This run uses the ASAP7 PDK with modified .lib files. The gates' delay, capacitance and power values were changed, so the results differ from those of the original ASAP7. The other PDK files (.lef, .gds, wire RC) are unchanged.

### src/rtl/div_sequencer.sv
// Iterative RV32M divide sequencer (DIV/DIVU/REM/REMU): radix-2 restoring division
// with RISC-V special-case handling, sign fixup and tagged valid/ready result.
module div_sequencer #(
    parameter int XLEN  = 32,
    parameter int TAG_W = 5
) (
    input  logic             clk,
    input  logic             rst_n,
    input  logic             start_valid,
    output logic             start_ready,
    input  logic [1:0]       op,
    input  logic [XLEN-1:0]  dividend,
    input  logic [XLEN-1:0]  divisor,
    input  logic [TAG_W-1:0] tag_in,
    input  logic             flush,
    output logic             result_valid,
    input  logic             result_ready,
    output logic [XLEN-1:0]  result,
    output logic [TAG_W-1:0] result_tag,
    output logic             busy
);

    localparam int CNT_W = $clog2(XLEN);

    typedef enum logic [1:0] {IDLE, CALC, FIX, DONE} state_t;

    state_t             state_q, state_d;
    logic               sel_rem_q, sel_rem_d;
    logic               neg_quo_q, neg_quo_d;
    logic               neg_rem_q, neg_rem_d;
    logic [TAG_W-1:0]   tag_q, tag_d;
    logic [XLEN:0]      rem_q, rem_d;
    logic [XLEN-1:0]    quo_q, quo_d;
    logic [XLEN-1:0]    dvsr_q, dvsr_d;
    logic [CNT_W-1:0]   cnt_q, cnt_d;
    logic [XLEN-1:0]    result_q, result_d;

    logic               is_signed;
    logic               ovf;
    logic [XLEN-1:0]    dvnd_abs;
    logic [XLEN-1:0]    dvsr_abs;
    logic [XLEN+1:0]    shifted;
    logic [XLEN+1:0]    trial;
    logic [XLEN-1:0]    quo_fix;
    logic [XLEN-1:0]    rem_fix;

    assign is_signed = ~op[0];
    assign ovf       = is_signed && (dividend == {1'b1, {(XLEN-1){1'b0}}}) && (&divisor);
    assign dvnd_abs  = (is_signed && dividend[XLEN-1]) ? -dividend : dividend;
    assign dvsr_abs  = (is_signed && divisor[XLEN-1])  ? -divisor  : divisor;

    // Extra guard bit on the shifted partial remainder makes the trial sign a plain MSB test.
    assign shifted = {rem_q, quo_q[XLEN-1]};
    assign trial   = shifted - {2'b00, dvsr_q};

    assign quo_fix = neg_quo_q ? -quo_q : quo_q;
    assign rem_fix = neg_rem_q ? -rem_q[XLEN-1:0] : rem_q[XLEN-1:0];

    always_comb begin
        // NOTE: every _d takes its held value first so no path through the case infers a latch.
        state_d   = state_q;
        sel_rem_d = sel_rem_q;
        neg_quo_d = neg_quo_q;
        neg_rem_d = neg_rem_q;
        tag_d     = tag_q;
        rem_d     = rem_q;
        quo_d     = quo_q;
        dvsr_d    = dvsr_q;
        cnt_d     = cnt_q;
        result_d  = result_q;

        unique case (state_q)
            IDLE: begin
                if (start_valid && !flush) begin
                    sel_rem_d = op[1];
                    tag_d     = tag_in;
                    cnt_d     = '0;
                    if (divisor == '0) begin
                        result_d = op[1] ? dividend : '1;
                        state_d  = DONE;
                    end else if (ovf) begin
                        result_d = op[1] ? '0 : {1'b1, {(XLEN-1){1'b0}}};
                        state_d  = DONE;
                    end else begin
                        rem_d     = '0;
                        quo_d     = dvnd_abs;
                        dvsr_d    = dvsr_abs;
                        neg_quo_d = is_signed && (dividend[XLEN-1] ^ divisor[XLEN-1]);
                        neg_rem_d = is_signed && dividend[XLEN-1];
                        state_d   = CALC;
                    end
                end
            end
            CALC: begin
                if (!trial[XLEN+1]) begin
                    rem_d = trial[XLEN:0];
                    quo_d = {quo_q[XLEN-2:0], 1'b1};
                end else begin
                    rem_d = shifted[XLEN:0];
                    quo_d = {quo_q[XLEN-2:0], 1'b0};
                end
                cnt_d = cnt_q + CNT_W'(1);
                if (cnt_q == CNT_W'(XLEN-1)) begin
                    state_d = FIX;
                end
            end
            FIX: begin
                result_d = sel_rem_q ? rem_fix : quo_fix;
                state_d  = DONE;
            end
            DONE: begin
                if (result_ready) begin
                    state_d = IDLE;
                end
            end
            default: state_d = IDLE;
        endcase

        if (flush) begin
            state_d = IDLE;
        end
    end

    // NOTE: sequential state uses non-blocking assignments so every register samples pre-edge values.
    always_ff @(posedge clk or negedge rst_n) begin
        if (!rst_n) begin
            state_q   <= IDLE;
            sel_rem_q <= 1'b0;
            neg_quo_q <= 1'b0;
            neg_rem_q <= 1'b0;
            tag_q     <= '0;
            rem_q     <= '0;
            quo_q     <= '0;
            dvsr_q    <= '0;
            cnt_q     <= '0;
            result_q  <= '0;
        end else begin
            state_q   <= state_d;
            sel_rem_q <= sel_rem_d;
            neg_quo_q <= neg_quo_d;
            neg_rem_q <= neg_rem_d;
            tag_q     <= tag_d;
            rem_q     <= rem_d;
            quo_q     <= quo_d;
            dvsr_q    <= dvsr_d;
            cnt_q     <= cnt_d;
            result_q  <= result_d;
        end
    end

    assign start_ready  = (state_q == IDLE);
    assign result_valid = (state_q == DONE);
    assign busy         = (state_q != IDLE);
    assign result       = result_q;
    assign result_tag   = tag_q;

endmodule

### config.mk
export PLATFORM = asap7
export DESIGN_NAME = div_sequencer
export DESIGN_NICKNAME = d
export VERILOG_FILES = /design/src/rtl/div_sequencer.sv
export SDC_FILE = /design/constraint.sdc
export NUM_CORES = 1
export LEC_CHECK = 0
export ABC_AREA = 1
export BUFFER_PORTS_ARGS = -buffer_cell BUFx2_ASAP7_75t_R
export CAP_MARGIN = 10
export CORE_AREA = 1.2 1.2 32.9 26.8
export CORNER = TC
export CTS_CLUSTER_DIAMETER = 8
export DETAILED_ROUTE_END_ITERATION = 8
export DIE_AREA = 0 0 34.1 28
export GPL_ROUTABILITY_DRIVEN = 0
export PLACE_DENSITY_LB_ADDON = 0.2
export SYNTH_ARGS = -nofsm -noshare
export SYNTH_HDL_FRONTEND = slang
export SYNTH_SLANG_ARGS = --single-unit
export TC_NLDM_LIB_FILES = /design/modified/asap7sc7p5t_AO_RVT_TT_nldm_211120.lib /design/modified/asap7sc7p5t_INVBUF_RVT_TT_nldm_220122.lib /design/modified/asap7sc7p5t_OA_RVT_TT_nldm_211120.lib /design/modified/asap7sc7p5t_SIMPLE_RVT_TT_nldm_211120.lib /design/modified/asap7sc7p5t_SEQ_RVT_TT_nldm_220123.lib
### constraint.sdc
# times in ps, capacitances in fF
create_clock -name clk -period 380 [get_ports clk]
set_input_delay 38 -clock clk [delete_from_list [all_inputs] [get_ports clk]]
set_output_delay 38 -clock clk [all_outputs]
set_load 1 [all_outputs]
### asap7_excerpts/config.mk
# Excerpt of asap7/config.mk
# A value set with ?= is a default, which the design's own settings replace.
export DONT_USE_CELLS          = *x1p*_ASAP7* *xp*_ASAP7*
export DONT_USE_CELLS          += SDF* ICG*
export IO_PLACER_H             ?= M4
export IO_PLACER_V             ?= M5
export MIN_ROUTING_LAYER       ?= M2
export MIN_CLK_ROUTING_LAYER   ?= M4
export MAX_ROUTING_LAYER       ?= M7
### asap7_excerpts/tech.lef
# Excerpt of asap7/lef/asap7_tech_1x_201209.lef
LAYER M1
  TYPE ROUTING ;
  DIRECTION VERTICAL ;
  PITCH 0.036 ;
  WIDTH 0.018 ;
END M1
LAYER M2
  TYPE ROUTING ;
  DIRECTION HORIZONTAL ;
  WIDTH 0.018 ;
  PITCH 0.045 0.036 ;
END M2
LAYER M3
  TYPE ROUTING ;
  DIRECTION VERTICAL ;
  PITCH 0.036 ;
  WIDTH 0.018 ;
END M3
LAYER M4
  TYPE ROUTING ;
  DIRECTION HORIZONTAL ;
  PITCH 0.048 ;
  WIDTH 0.024 ;
END M4
LAYER M5
  TYPE ROUTING ;
  DIRECTION VERTICAL ;
  PITCH 0.048 ;
  WIDTH 0.024 ;
END M5
LAYER M6
  TYPE ROUTING ;
  DIRECTION HORIZONTAL ;
  PITCH 0.064 ;
  WIDTH 0.032 ;
END M6
LAYER M7
  TYPE ROUTING ;
  DIRECTION VERTICAL ;
  PITCH 0.064 ;
  WIDTH 0.032 ;
  TYPE ROUTING ;
  DIRECTION VERTICAL ;
END M7
# Excerpt of asap7/lef/asap7sc7p5t_28_R_1x_220121a.lef
SITE asap7sc7p5t
  CLASS CORE ;
  SIZE 0.054 BY 0.270 ;
END asap7sc7p5t
### asap7_excerpts/setRC.tcl
# Excerpt of asap7/setRC.tcl
# kohm/um and fF/um, for estimates until the routed wires are extracted.
set_layer_rc -layer M2 -resistance 4.62311E-02 -capacitance 1.84542E-01
set_layer_rc -layer M3 -resistance 3.63251E-02 -capacitance 1.53955E-01
set_layer_rc -layer M4 -resistance 2.03083E-02 -capacitance 1.89434E-01
set_layer_rc -layer M5 -resistance 1.93005E-02 -capacitance 1.71593E-01
set_layer_rc -layer M6 -resistance 1.18619E-02 -capacitance 1.76146E-01
set_layer_rc -layer M7 -resistance 1.25311E-02 -capacitance 1.47030E-01
set_wire_rc -signal -resistance 3.23151E-02 -capacitance 1.73323E-01
set_wire_rc -clock -resistance 5.13971E-02 -capacitance 1.44549E-01
### asap7_excerpts/modified/cells.lib
/* Modified .lib (not the original ASAP7 values) */
/* An excerpt, not the whole library; the values are the modified ones that the flow read. Cells:
   for some kinds of gate, the type with the most total area after synthesis (run 1). It also covers
   part of the worst setup path after synthesis (run 1). Delay tables are given for some arcs of
   that path, cut to the rows and columns near its slews and loads. Of an arc's conditions, only
   those that set its delay on the path are kept. The other tables are samples, cut to their first
   index points. Units and nominal conditions, the same in each file, are given once. Everything
   else is left out. */
/* /design/modified/asap7sc7p5t_AO_RVT_TT_nldm_211120.lib (modified) */
library (asap7sc7p5t_AO_RVT_TT_nldm_211120) {
  delay_model : table_lookup;
  capacitive_load_unit (1,ff);
  leakage_power_unit : "1pW";
  time_unit : "1ps";
  voltage_unit : "1V";
  input_threshold_pct_fall : 50;
  input_threshold_pct_rise : 50;
  nom_voltage : 0.7;
  output_threshold_pct_fall : 50;
  output_threshold_pct_rise : 50;
  slew_lower_threshold_pct_fall : 10;
  slew_lower_threshold_pct_rise : 10;
  slew_upper_threshold_pct_fall : 90;
  slew_upper_threshold_pct_rise : 90;
  lu_table_template (delay_template_7x7_x1) {
    variable_1 : input_net_transition;
    variable_2 : total_output_net_capacitance;
  }
  power_lut_template (power_template_7x7_x1) {
    variable_1 : input_transition_time;
    variable_2 : total_output_net_capacitance;
  }
  cell (AOI21x1_ASAP7_75t_R) {
    area : 0.11664;
    leakage_power () {
      value : 79.9842;
    }
    pin (Y) {
      direction : output;
      function : "(!A1 * !B) + (!A2 * !B)";
      timing () {
        related_pin : "A2";
        timing_sense : negative_unate;
        timing_type : combinational;
        cell_fall (delay_template_7x7_x1) {
          index_1 ("5, 10, 20, 40");
          index_2 ("0.72, 1.44, 2.88, 5.76");
          values ( \
            "5.31148, 6.73998, 9.55325, 15.1379", \
            "6.13669, 7.57466, 10.395, 15.9807", \
            "7.45613, 9.08575, 12.0365, 17.6395", \
            "9.43894, 11.41, 14.8462, 20.9001" \
          );
        }
      }
      internal_power () {
        related_pin : "B";
        when : "(!A1 * !A2)";
        rise_power (power_template_7x7_x1) {
          index_1 ("5, 10, 20");
          index_2 ("0.36, 0.72, 1.44");
          values ( \
            "0.377949, 0.38383, 0.391006", \
            "0.369389, 0.376703, 0.38332", \
            "0.368999, 0.368908, 0.371204" \
          );
        }
      }
    }
    pin (A1) {
      direction : input;
      capacitance : 0.934517;
    }
    pin (A2) {
      direction : input;
      capacitance : 0.809163;
    }
    pin (B) {
      direction : input;
      capacitance : 0.952871;
    }
  }
}
/* /design/modified/asap7sc7p5t_INVBUF_RVT_TT_nldm_220122.lib (modified) */
library (asap7sc7p5t_INVBUF_RVT_TT_nldm_211120) {
  lu_table_template (delay_template_7x7_x1) {
    variable_1 : input_net_transition;
    variable_2 : total_output_net_capacitance;
  }
  cell (BUFx12f_ASAP7_75t_R) {
    area : 0.26244;
    pin (Y) {
      direction : output;
      function : "A";
      timing () {
        related_pin : "A";
        timing_sense : positive_unate;
        timing_type : combinational;
        cell_rise (delay_template_7x7_x1) {
          index_1 ("10, 20, 40");
          index_2 ("5.76, 11.52");
          values ( \
            "19.3355, 22.2836", \
            "23.0212, 25.9551", \
            "28.5707, 31.5807" \
          );
        }
      }
    }
    pin (A) {
      direction : input;
      capacitance : 2.01488;
    }
  }
  cell (BUFx2_ASAP7_75t_R) {
    area : 0.0729;
    leakage_power () {
      value : 115.962;
    }
    pin (Y) {
      direction : output;
      function : "A";
    }
    pin (A) {
      direction : input;
      capacitance : 0.45948;
    }
  }
  cell (INVx1_ASAP7_75t_R) {
    area : 0.04374;
    leakage_power () {
      value : 23.0215;
    }
    pin (Y) {
      direction : output;
      function : "!A";
      timing () {
        related_pin : "A";
        timing_sense : negative_unate;
        timing_type : combinational;
        cell_rise (delay_template_7x7_x1) {
          index_1 ("10, 20, 40, 80");
          index_2 ("0.72, 1.44, 2.88, 5.76");
          values ( \
            "6.95949, 9.29272, 13.8503, 22.9904", \
            "9.27456, 12.2149, 16.9317, 25.966", \
            "12.5519, 16.5589, 22.5889, 31.9695", \
            "16.867, 22.4986, 30.9926, 43.4557" \
          );
        }
      }
    }
    pin (A) {
      direction : input;
      capacitance : 0.632327;
    }
  }
}
/* /design/modified/asap7sc7p5t_OA_RVT_TT_nldm_211120.lib (modified) */
library (asap7sc7p5t_OA_RVT_TT_nldm_211120) {
  lu_table_template (delay_template_7x7_x1) {
    variable_1 : input_net_transition;
    variable_2 : total_output_net_capacitance;
  }
  cell (OAI21x1_ASAP7_75t_R) {
    area : 0.11664;
    leakage_power () {
      value : 96.6586;
    }
    pin (Y) {
      direction : output;
      function : "(!A1 * !A2) + (!B)";
      timing () {
        related_pin : "B";
        timing_sense : negative_unate;
        timing_type : combinational;
        when : "(!A1 * A2)";
        cell_rise (delay_template_7x7_x1) {
          index_1 ("5, 10");
          index_2 ("0.72, 1.44");
          values ( \
            "4.11858, 5.16715", \
            "5.32177, 6.45776" \
          );
        }
      }
    }
    pin (A1) {
      direction : input;
      capacitance : 0.88992;
    }
    pin (A2) {
      direction : input;
      capacitance : 0.761998;
    }
    pin (B) {
      direction : input;
      capacitance : 1.00055;
    }
  }
}
/* /design/modified/asap7sc7p5t_SIMPLE_RVT_TT_nldm_211120.lib (modified) */
library (asap7sc7p5t_SIMPLE_RVT_TT_nldm_211120) {
  lu_table_template (delay_template_7x7_x1) {
    variable_1 : input_net_transition;
    variable_2 : total_output_net_capacitance;
  }
  power_lut_template (power_template_7x7_x1) {
    variable_1 : input_transition_time;
    variable_2 : total_output_net_capacitance;
  }
  cell (AND3x1_ASAP7_75t_R) {
    area : 0.08748;
    leakage_power () {
      value : 50.38;
    }
    pin (Y) {
      direction : output;
      function : "(A * B * C)";
      timing () {
        related_pin : "A";
        timing_sense : positive_unate;
        timing_type : combinational;
        cell_rise (delay_template_7x7_x1) {
          index_1 ("5, 10, 20");
          index_2 ("0.72, 1.44, 2.88");
          values ( \
            "23.4364, 27.4836, 34.405", \
            "24.8229, 28.9207, 35.7626", \
            "27.8897, 31.8696, 38.7789" \
          );
        }
      }
    }
    pin (A) {
      direction : input;
      capacitance : 0.53078;
    }
    pin (B) {
      direction : input;
      capacitance : 0.497714;
    }
    pin (C) {
      direction : input;
      capacitance : 0.497061;
    }
  }
  cell (FAx1_ASAP7_75t_R) {
    area : 0.20412;
    leakage_power () {
      value : 101.851;
    }
    pin (CON) {
      direction : output;
      function : "(!A * !B) + (!A * !CI) + (!B * !CI)";
      timing () {
        related_pin : "CI";
        timing_sense : negative_unate;
        timing_type : combinational;
        when : "(!A * B)";
        cell_rise (delay_template_7x7_x1) {
          index_1 ("5, 10, 20");
          index_2 ("0.72, 1.44");
          values ( \
            "12.7851, 16.8076", \
            "13.8499, 17.8555", \
            "15.9323, 19.9981" \
          );
        }
      }
    }
    pin (SN) {
      direction : output;
      function : "(A * B * !CI) + (A * !B * CI) + (!A * B * CI) + (!A * !B * !CI)";
    }
    pin (A) {
      direction : input;
      capacitance : 1.37022;
    }
    pin (B) {
      direction : input;
      capacitance : 1.49753;
    }
    pin (CI) {
      direction : input;
      capacitance : 1.12084;
    }
  }
  cell (NAND2x1_ASAP7_75t_R) {
    area : 0.08748;
    leakage_power () {
      value : 45.6178;
    }
    pin (Y) {
      direction : output;
      function : "(!A) + (!B)";
      timing () {
        related_pin : "A";
        timing_sense : negative_unate;
        timing_type : combinational;
        cell_rise (delay_template_7x7_x1) {
          index_1 ("5, 10");
          index_2 ("0.72, 1.44, 2.88");
          values ( \
            "12.3487, 15.8761, 22.7561", \
            "14.3901, 18.0333, 24.8903" \
          );
        }
      }
    }
    pin (A) {
      direction : input;
      capacitance : 0.831754;
    }
    pin (B) {
      direction : input;
      capacitance : 0.831878;
    }
  }
  cell (NOR2x1_ASAP7_75t_R) {
    area : 0.08748;
    leakage_power () {
      value : 59.0852;
    }
    pin (Y) {
      direction : output;
      function : "(!A * !B)";
      timing () {
        related_pin : "B";
        timing_sense : negative_unate;
        timing_type : combinational;
        cell_fall (delay_template_7x7_x1) {
          index_1 ("20, 40");
          index_2 ("1.44, 2.88");
          values ( \
            "9.34548, 12.5162", \
            "12.3319, 16.5087" \
          );
        }
      }
      internal_power () {
        related_pin : "B";
        rise_power (power_template_7x7_x1) {
          index_1 ("5, 10");
          index_2 ("0.72, 1.44");
          values ( \
            "0.264574, 0.269759", \
            "0.256186, 0.264164" \
          );
        }
      }
    }
    pin (A) {
      direction : input;
      capacitance : 0.971319;
    }
    pin (B) {
      direction : input;
      capacitance : 0.986665;
    }
  }
  cell (OR3x1_ASAP7_75t_R) {
    area : 0.08748;
    leakage_power () {
      value : 82.9807;
    }
    pin (Y) {
      direction : output;
      function : "(A) + (B) + (C)";
      timing () {
        related_pin : "A";
        timing_sense : positive_unate;
        timing_type : combinational;
        cell_rise (delay_template_7x7_x1) {
          index_1 ("5, 10, 20");
          index_2 ("0.72, 1.44");
          values ( \
            "9.57938, 11.7828", \
            "10.7859, 12.9851", \
            "12.8559, 15.0605" \
          );
        }
      }
    }
    pin (A) {
      direction : input;
      capacitance : 0.479122;
    }
    pin (B) {
      direction : input;
      capacitance : 0.44798;
    }
    pin (C) {
      direction : input;
      capacitance : 0.448212;
    }
  }
  cell (TIEHIx1_ASAP7_75t_R) {
    area : 0.04374;
    leakage_power () {
      value : 0.850528;
    }
    pin (H) {
      direction : output;
      function : "1";
    }
  }
  cell (XOR2x2_ASAP7_75t_R) {
    area : 0.16038;
    leakage_power () {
      value : 179.471;
    }
    pin (Y) {
      direction : output;
      function : "(A * !B) + (!A * B)";
      timing () {
        related_pin : "A";
        timing_sense : positive_unate;
        timing_type : combinational;
        when : "!B";
        cell_rise (delay_template_7x7_x1) {
          index_1 ("5, 10, 20");
          index_2 ("1.44, 2.88, 5.76");
          values ( \
            "27.1009, 31.697, 39.5741", \
            "28.5201, 33.1131, 40.9901", \
            "31.1516, 35.7232, 43.5727" \
          );
        }
      }
    }
    pin (A) {
      direction : input;
      capacitance : 0.773503;
    }
    pin (B) {
      direction : input;
      capacitance : 0.816506;
    }
  }
}
/* /design/modified/asap7sc7p5t_SEQ_RVT_TT_nldm_220123.lib (modified) */
library (asap7sc7p5t_SEQ_RVT_TT_nldm_220123) {
  lu_table_template (delay_template_7x7) {
    variable_1 : input_net_transition;
    variable_2 : total_output_net_capacitance;
  }
  power_lut_template (passive_power_template_7x1) {
    variable_1 : input_transition_time;
  }
  cell (DFFASRHQNx1_ASAP7_75t_R) {
    area : 0.37908;
    leakage_power () {
      value : 282.784;
    }
    pin (QN) {
      direction : output;
      function : "IQN";
      timing () {
        related_pin : "CLK";
        timing_sense : non_unate;
        timing_type : rising_edge;
        cell_fall (delay_template_7x7) {
          index_1 ("5, 10");
          index_2 ("1.44, 2.88");
          values ( \
            "46.5064, 53.7729", \
            "47.8863, 55.1563" \
          );
        }
      }
    }
    pin (CLK) {
      direction : input;
      capacitance : 0.337916;
      internal_power () {
        when : "(!D * !RESETN * !SETN * !QN)";
        rise_power (passive_power_template_7x1) {
          index_1 ("5, 10");
          values ( \
            "0.408531, 0.404085" \
          );
        }
      }
    }
    pin (D) {
      direction : input;
      capacitance : 0.410026;
    }
    pin (RESETN) {
      direction : input;
      capacitance : 0.540047;
    }
    pin (SETN) {
      direction : input;
      capacitance : 0.787999;
    }
    ff (IQN,IQNN) {
      clear : "!SETN";
      clocked_on : "CLK";
      next_state : "!D";
      preset : "!RESETN";
    }
  }
}
# results with the modified .lib
; ---- Cells and area after synthesis (run 1), for the excerpt's cell types
[synth_cells_by_type]
columns = lib_cell, n, area_um2
row1 = DFFASRHQNx1, 144, 54.588
row2 = NOR2x1, 400, 34.992
row3 = AOI21x1, 246, 28.693
row4 = OAI21x1, 172, 20.062
row5 = INVx1, 368, 16.096
row6 = XOR2x2, 46, 7.377
row7 = NAND2x1, 57, 4.986
row8 = BUFx2, 64, 4.666
row9 = OR3x1, 24, 2.100
row10 = AND3x1, 23, 2.012
row11 = BUFx12f, 6, 1.575
row12 = FAx1, 1, 0.204
row13 = TIEHIx1, 1, 0.044
row14 = types not in the excerpt (26), 553, 61.921
row15 = all cells, 2105, 239.316

; ---- Slew, load and delay along the worst setup path after synthesis (run 1)
; No wires, ideal clock.
[synth_path_start]
path_kind = register -> register
launch_clock_arrival_ps = 0.0
[synth_arcs]
columns = lib_cell, arc, edges, input_slew_ps, fanout, output_load_fF, cell_delay_ps, t_out_ps
row1 = DFFASRHQNx1, CLK->QN, rise->fall, 0.0, 4, 2.69, 51.4, 51.4
row2 = INVx1, A->Y, fall->rise, 29.4, 3, 3.11, 20.3, 71.8
row3 = NOR2x1, B->Y, rise->fall, 26.6, 2, 2.07, 11.9, 83.6
row4 = FAx1, CI->CON, fall->rise, 14.3, 1, 0.63, 14.3, 97.9
row5 = INVx1, A->Y, rise->fall, 26.3, 2, 1.78, 12.9, 110.8
row6 = NOR2x1, A->Y, fall->rise, 14.4, 1, 0.76, 7.7, 118.5
row7 = OAI21x1, A2->Y, rise->fall, 7.6, 4, 3.05, 10.7, 129.2
row8 = INVx1, A->Y, fall->rise, 16.8, 1, 0.81, 8.9, 138.1
row9 = AOI21x1, A2->Y, rise->fall, 9.9, 3, 2.64, 9.9, 148.0
row10 = OAI21x1, A1->Y, fall->rise, 15.1, 2, 1.64, 12.0, 160.0
row11 = AOI21x1, A2->Y, rise->fall, 16.0, 1, 0.81, 7.1, 167.2
row12 = AOI21x1, A2->Y, fall->rise, 8.1, 1, 2.01, 11.0, 178.2
row13 = BUFx12f, A->Y, rise->rise, 17.8, 9, 9.66, 24.2, 202.4
row14 = NOR2x2, A->Y, rise->fall, 14.4, 2, 3.82, 10.1, 212.5
row15 = BUFx12f, A->Y, fall->fall, 13.6, 10, 10.09, 24.1, 236.6
row16 = BUFx12f, A->Y, fall->fall, 12.9, 10, 9.28, 23.5, 260.1
row17 = AOI21x1, A2->Y, fall->rise, 12.3, 1, 1.00, 9.1, 269.1
row18 = OAI21x1, B->Y, rise->fall, 15.5, 1, 1.00, 8.5, 277.6
row19 = OAI21x1, B->Y, fall->rise, 9.5, 1, 0.41, 4.7, 282.3
[synth_path_end]
t_arrival_ps = 282.3
required_ps = 362.8
path_slack_ps = 80.5

# results with the modified .lib
==> key figures, run 1 <==
STA
  – Max Freq: 2.859 GHz
  – RSZ-0062 raised after global routing: no
  – Final Cycle Share: between 90% and 100%
  – Fin Hold WS: 6.432 ps
  – Worst Skew: 5.891 ps
  – Worst-Margin Slew: ~180 ps
  – Final Hold Fails: 0
  – Final min period: around 350 ps
  – Worst setup margin: a little over 30 ps
  – Final Slew Violations: 0
  – Setup TNS: 0 ps
  – Slew margin rel.: a little over two fifths
  – Setup violators final: 0

GRT
  – Largest net degree at the start of global routing: 59
  – Vias in the first global route: 17,407
  – GRT Util Overall: approximately 8.9%
  – Grt ovf: 0
  – Global-route wire length before repair: 10,340 µm

Floorplanning
  – Starting density of the core: between 20% and 30%
  – I/O pin count: about 120
  – Die span in y: 28 µm
  – Core Area: 803.1 µm²
  – Die Span X: 34.10 µm
  – Die area: about 950 µm²
  – Rows: 94

Routing
  – Vias: 19,220
  – DRC: 0
  – Vias per cell: 7.161
  – WL per Instance: around 2.6 µm
  – First DRT Iteration DRCs: 298
  – Antenna-violating nets left: 0
  – Detailed Routing Iterations Pass 1: 4
  – Total detailed-routing wirelength: a little over 7000 µm

Final layout
  – Commonest non-fill, non-tap cell in the layout: NOR2x1
  – Finished Cell Area: 270.1 µm²
  – Fillers: 4,002
  – Fin util: 33.63%
  – Proportion of layout cells with a drive suffix above 1: 23.00%
  – Most frequent cells in the layout: NOR2x1, INVx1, AOI21x1
  – Nets: around 2,500
  – Layout area overhead: 12.87%
  – Ant diodes: 0

Run status
  – Status: completed

Clock network
  – CTS H-tree lvls: 4
  – Postcts setup bufs: 0
  – Clock buffer depth: 2
  – CTS tree: done
  – Clk slew on worst S/H paths: 14 ps
  – Clk Latency, worst-skew pair: 90 ps
  – CTS Root Cell: BUFx8
  – Cts bufs inserted: 17
  – CTS Hold Bufs: 110
  – CTS sink cnt: 144
  – Post-CTS sizing: 0

Power
  – Leakage: 139.6 nW
  – Max IR drop VDD: 0.005749 V
  – Pwr/cell area: 16,320 nW/µm²

Setup path
  – CP startpoint kind: flop
  – Worst EP arrival: 422 ps
  – Cell Chain, Critical Path: INVx1 -> NOR2x1 -> NOR2x1 -> NAND2x2 -> NOR2x2 -> INVx2 -> NOR2x2 -> NAND2x1 -> OAI21x1 -> NOR3x2 -> NOR2x2 -> INVx3 -> AO21x1 -> OAI21x1
  – WS Path Type: flop to flop
  – Slowest stage delay, CP: 64 ps
  – Worst setup EP type: flop
  – Required @ worst endpoint: 452 ps
  – Slowest-stage cell, CP: DFFASRHQNx1
  – Most common cell on crit path: NOR2x2
  – Crit path max fanout: 29

Synthesis
  – Flops & latches, synth: 144
  – Syn Area/Cell: 0.1137 µm²
  – Mapped cell area: 239.3 µm²
  – Post-synthesis cell type count: 39
  – Synth warn: 1
  – Syn Inst Count: 2,105
  – Sequential share of the synthesized area: 22.81%

Min path
  – Worst hold path class: input pin to flop

Placed design
  – Placed Area: 255.6 µm²
  – DP HPWL: 5621 µm
  – Pre-CTS setup slack: between 40 and 50 ps
  – Port Buffers: 115

Run
  – Max-Cap Viols: 0
## routing by layer
layer  up-vias  wire length, µm  GRT usage [%]
M4         117              568          2.449
M3         884             3338          17.31
M5           0              146          1.646
M7           -                0              0
M2       10944             2984          21.78
M1        7275                -              -
M6           0                0              0
## per-stage QoR
stage | power (mW) | std cells
floorplan | 3.379 | 2248
global placement | 3.631 | 2543
detailed placement | 3.638 | 2543
CTS | 4.425 | 2684
global route | 4.569 | 2684
finish | 4.409 | 2684
## power by group
part / switching [mW] / internal, mW
Combinational: 1.34 / 1.20
Clock: 0.184 / 0.565
Sequential: 0.181 / 0.937
## final timing paths
check	start	endpoint	slack, ps	depth (start not counted)
worst max-delay path	rem_q[30]	rem_q[0]	30	14
worst min-delay path	dividend[25]	quo_q[25]	6	6
worst max register to register	rem_q[30]	rem_q[0]	30	14
worst min register to register	quo_q[4]	quo_q[4]	46	1
max in group asynchronous	rst_n	dvsr_q[29]	249	4
min in group asynchronous	rst_n	quo_q[3]	20	3
## cells in the mapped netlist, drive strengths merged
master	count	area, µm²
NOR2	444	41.41
INV	408	18.68
AOI21	246	28.69
AO21	172	15.05
OAI21	172	20.06
DFFASRHQN	144	54.59
BUF	103	10.26
OA21	73	7.450
NAND2	68	6.590
NOR3	64	10.40
XOR2	46	7.377
OR3	24	2.100
AND3	23	2.012
AND2	21	1.837
OR4	20	2.041
AOI211	14	2.449
AOI22	13	1.895
OAI22	11	1.604
OA211	8	0.9331
OR2	8	0.6998
AO32	5	0.5832
OA22	4	0.5832
XNOR2	4	0.6415
AND4	3	0.3062
AO31	2	0.4666
OR5	2	0.2333
AO22	1	0.1312
FA	1	0.2041
TIEHI	1	0.04374
## registers in the layout, indices dropped and copies added (netlist names)
| signal | flops |
|---|---|
| quo_q | 32 |
| dvsr_q | 32 |
| result_tag | 5 |
| sel_rem_q | 1 |
| state_q | 2 |
| neg_rem_q | 1 |
| neg_quo_q | 1 |
| cnt_q | 5 |
| result | 32 |
| rem_q | 33 |
## cell type report
type | instances | area [µm²] | share of cell area, %
tap | 236 | 6.882 | 2.548
multi-input combinational | 1449 | 155.7 | 57.66
tie | 144 | 6.299 | 2.332
timing repair buffer | 272 | 21.48 | 7.951
clock inverter | 9 | 0.5540 | 0.2051
inverter | 408 | 18.68 | 6.915
sequential | 144 | 54.59 | 20.21
clock buffer | 22 | 5.890 | 2.181
## cell families after synthesis
logic type / after synthesis / share of synthesized area, %
other: 1 / 0.01828
XOR/XNOR: 50 / 3.351
AND/OR/NAND/NOR: 677 / 28.26
buffers and inverters: 511 / 12.09
flip-flops: 144 / 22.81
adder cells (fa/ha/maj): 1 / 0.08529
AO/OA/AOI/OAI: 721 / 33.39
## critical path: cells and delay by family (launching register included)
kind | cells | cell delay, ps
flops | 1 | 64
buf+inv | 3 | 69
compound gates | 3 | 55
simple gates | 8 | 109
(Power assumes the default switching activity.)
==> run 2, diff against run 1 <==
- RECOVER_POWER: not set -> 50
# results with the modified .lib
==> run 2 against run 1 <==
First-iteration DRC count up 1.3%. Count of clock-buffer cells in the layout unchanged. Critical path depth unchanged. Largest power group unchanged. Critical endpoint unchanged. Via count up 0.10%. Utilization about the same. Highest routed layer unchanged.
==> key figures, run 2 (synthesis gave the netlist of run 1 again) <==
Clock network
  – CTS Root Cell: BUFx8
  – CTS tree: done
  – Clk Latency, worst-skew pair: 90 ps
  – CTS sink cnt: 144
  – CTS H-tree lvls: 4
  – Clk slew on worst S/H paths: ~14 ps
  – Cts bufs inserted: 17
  – Clock buffer depth: 2
  – Postcts setup bufs: 0

Min path
  – Worst hold path class: input pin to flop

Routing
  – Routed wl M4: 561 µm
  – DRC: 0
  – First DRT Iteration DRCs: 302
  – Antenna-violating nets left: 0
  – DR WL M3: ~3300 µm
  – M2 WL: 2993 µm
  – Detailed Routing Iterations Pass 1: 4
  – Vias: 19,240
  – Vias per cell: between 7 and 8
  – WL per Instance: approximately 2.6 µm
  – Total detailed-routing wirelength: 7036 µm

Setup path
  – WS Path Type: flop to flop
  – Worst EP arrival: 422 ps
  – Crit path max fanout: 29
  – Crit Reg-Reg Endpoint: rem_q[0]
  – CP startpoint kind: flop
  – Slowest stage delay, CP: 64 ps
  – Reg2Reg Depth: 14
  – Worst path buffer plus inverter count: 3
  – Most common cell on crit path: NOR2x2
  – Worst setup EP type: flop
  – Required @ worst endpoint: 452 ps
  – Worst R2R Setup Slack: 30 ps
  – Worst setup path start: rem_q[30]
  – Slowest-stage cell, CP: DFFASRHQNx1
  – Worst setup path end: rem_q[0]
  – Cell Chain, Critical Path: INVx1 -> NOR2x1 -> NOR2x1 -> NAND2x2 -> NOR2x2 -> INVx2 -> NOR2x2 -> NAND2x1 -> OAI21x1 -> NOR3x2 -> NOR2x2 -> INVx3 -> AO21x1 -> OAI21x1
  – Worst r2r src: rem_q[30]
  – Critical path depth in cells: 14
  – CP top delay family: simple AND/OR/NAND/NOR gates

Floorplanning
  – I/O pin count: 116
  – Starting density of the core: 29.80%
  – Die Span X: 34.10 µm
  – Die span in y: 28 µm
  – Rows: 94
  – Core Area: 803.1 µm²
  – Die area: 954.8 µm²

Power
  – Max IR drop VDD: 0.005744 V
  – Pwr/cell area: 16,330 nW/µm²
  – Leakage: roughly 140 nW
  – Pwr Total: 4.408 mW

Final layout
  – Reg with most FFs: rem_q
  – Fin util: 33.61%
  – Most frequent cells in the layout: NOR2x1, INVx1, AOI21x1
  – Ant diodes: 0
  – Largest register FFs: 33
  – Commonest non-fill, non-tap cell in the layout: NOR2x1
  – Nets: between 2,000 and 3,000
  – Layout area overhead: 12.78%
  – Proportion of layout cells with a drive suffix above 1: 23.00%

Run
  – Max-Cap Viols: 0

STA
  – Worst-Margin Slew: just under 300 ps
  – Final min period: 349.8 ps
  – Setup TNS: 0 ps
  – Worst setup margin: 30.18 ps
  – Worst Skew: 5.900 ps
  – Final Slew Violations: 0
  – Max Freq: 2.859 GHz
  – Setup violators final: 0
  – Slew margin rel.: 7.701%
  – Final Hold Fails: 0
  – RSZ-0062 raised after global routing: no
  – Final Cycle Share: between 90% and 100%

Placed design
  – Pre-CTS setup slack: 45.56 ps
  – Port Buffers: between 100 and 150
  – DP HPWL: around 5600 µm

GRT
  – Largest net degree at the start of global routing: 59
  – GRT Util Overall: approximately 8.9%
  – Grt ovf: 0
  – Global-route wire length before repair: 10,340 µm
  – Vias in the first global route: 17,407

Run status
  – Status: completed
## run 2: how the worst min path moves through the flow
stage,from,to,slack [ps],depth (start not counted)
floorplan,rst_n,cnt_q[0],21,0
global placement,quo_q[4],quo_q[4],45,1
detailed placement,quo_q[4],quo_q[4],45,1
CTS,divisor[5],dvsr_q[5],0.5,4
global route,dividend[25],quo_q[25],0.4,6
finish,dividend[25],quo_q[25],6,6
## run 2: timing repair
item / in CTS / in global routing
gates resized for setup: 0 / 0
hold buffers: 110 / 0
endpoints found under the hold margin: 133 / 0
## run 2: power by group
| group | internal [mW] | switching (mW) | leakage (nW) | total [mW] |
|---|---|---|---|---|
| Sequential | 0.937 | 0.181 | 23.8 | 1.12 |
| Clock | 0.565 | 0.184 | 8.03 | 0.750 |
| Combinational | 1.20 | 1.34 | 107 | 2.54 |
| Total | 2.70 | 1.71 | 139 | 4.41 |
## run 2: worst register-to-register path: cells and delay by family (launching register included)
| family | cells | stage delay (ps) |
|---|---|---|
| AND/OR/NAND/NOR | 8 | 111 |
| buffers and inverters | 3 | 74 |
| flip-flops | 1 | 64 |
| AO/OA/AOI/OAI | 3 | 84 |
## run 2: metal layers
layer,up-vias,global-route usage (%),share of wire (%)
M1,7275,-,-
M2,10973,21.78,43
M3,875,17.31,47
M4,117,2.449,8.0
M5,0,1.646,2.1
M6,0,0,0
M7,-,0,0
## run 2: final cells by class
type / instances / area, µm²
clock buffers: 22 / 5.890
clock inverters: 9 / 0.5540
fillers: 4006 / 533.2
inverters: 408 / 18.68
multi-input cells: 1449 / 155.7
flip-flops and latches: 144 / 54.59
well taps: 236 / 6.882
tie cells: 144 / 6.299
repair buffers: 272 / 21.26
## run 2: metrics by stage
step	std cells	hold WS, ps	instance area [µm²]
floorplan	2248	21.07	245.6
global placement	2543	44.96	255.6
detailed placement	2543	45.36	255.6
CTS	2684	0.4544	270.1
global route	2684	0.4180	269.9
finish	2684	6.460	269.9
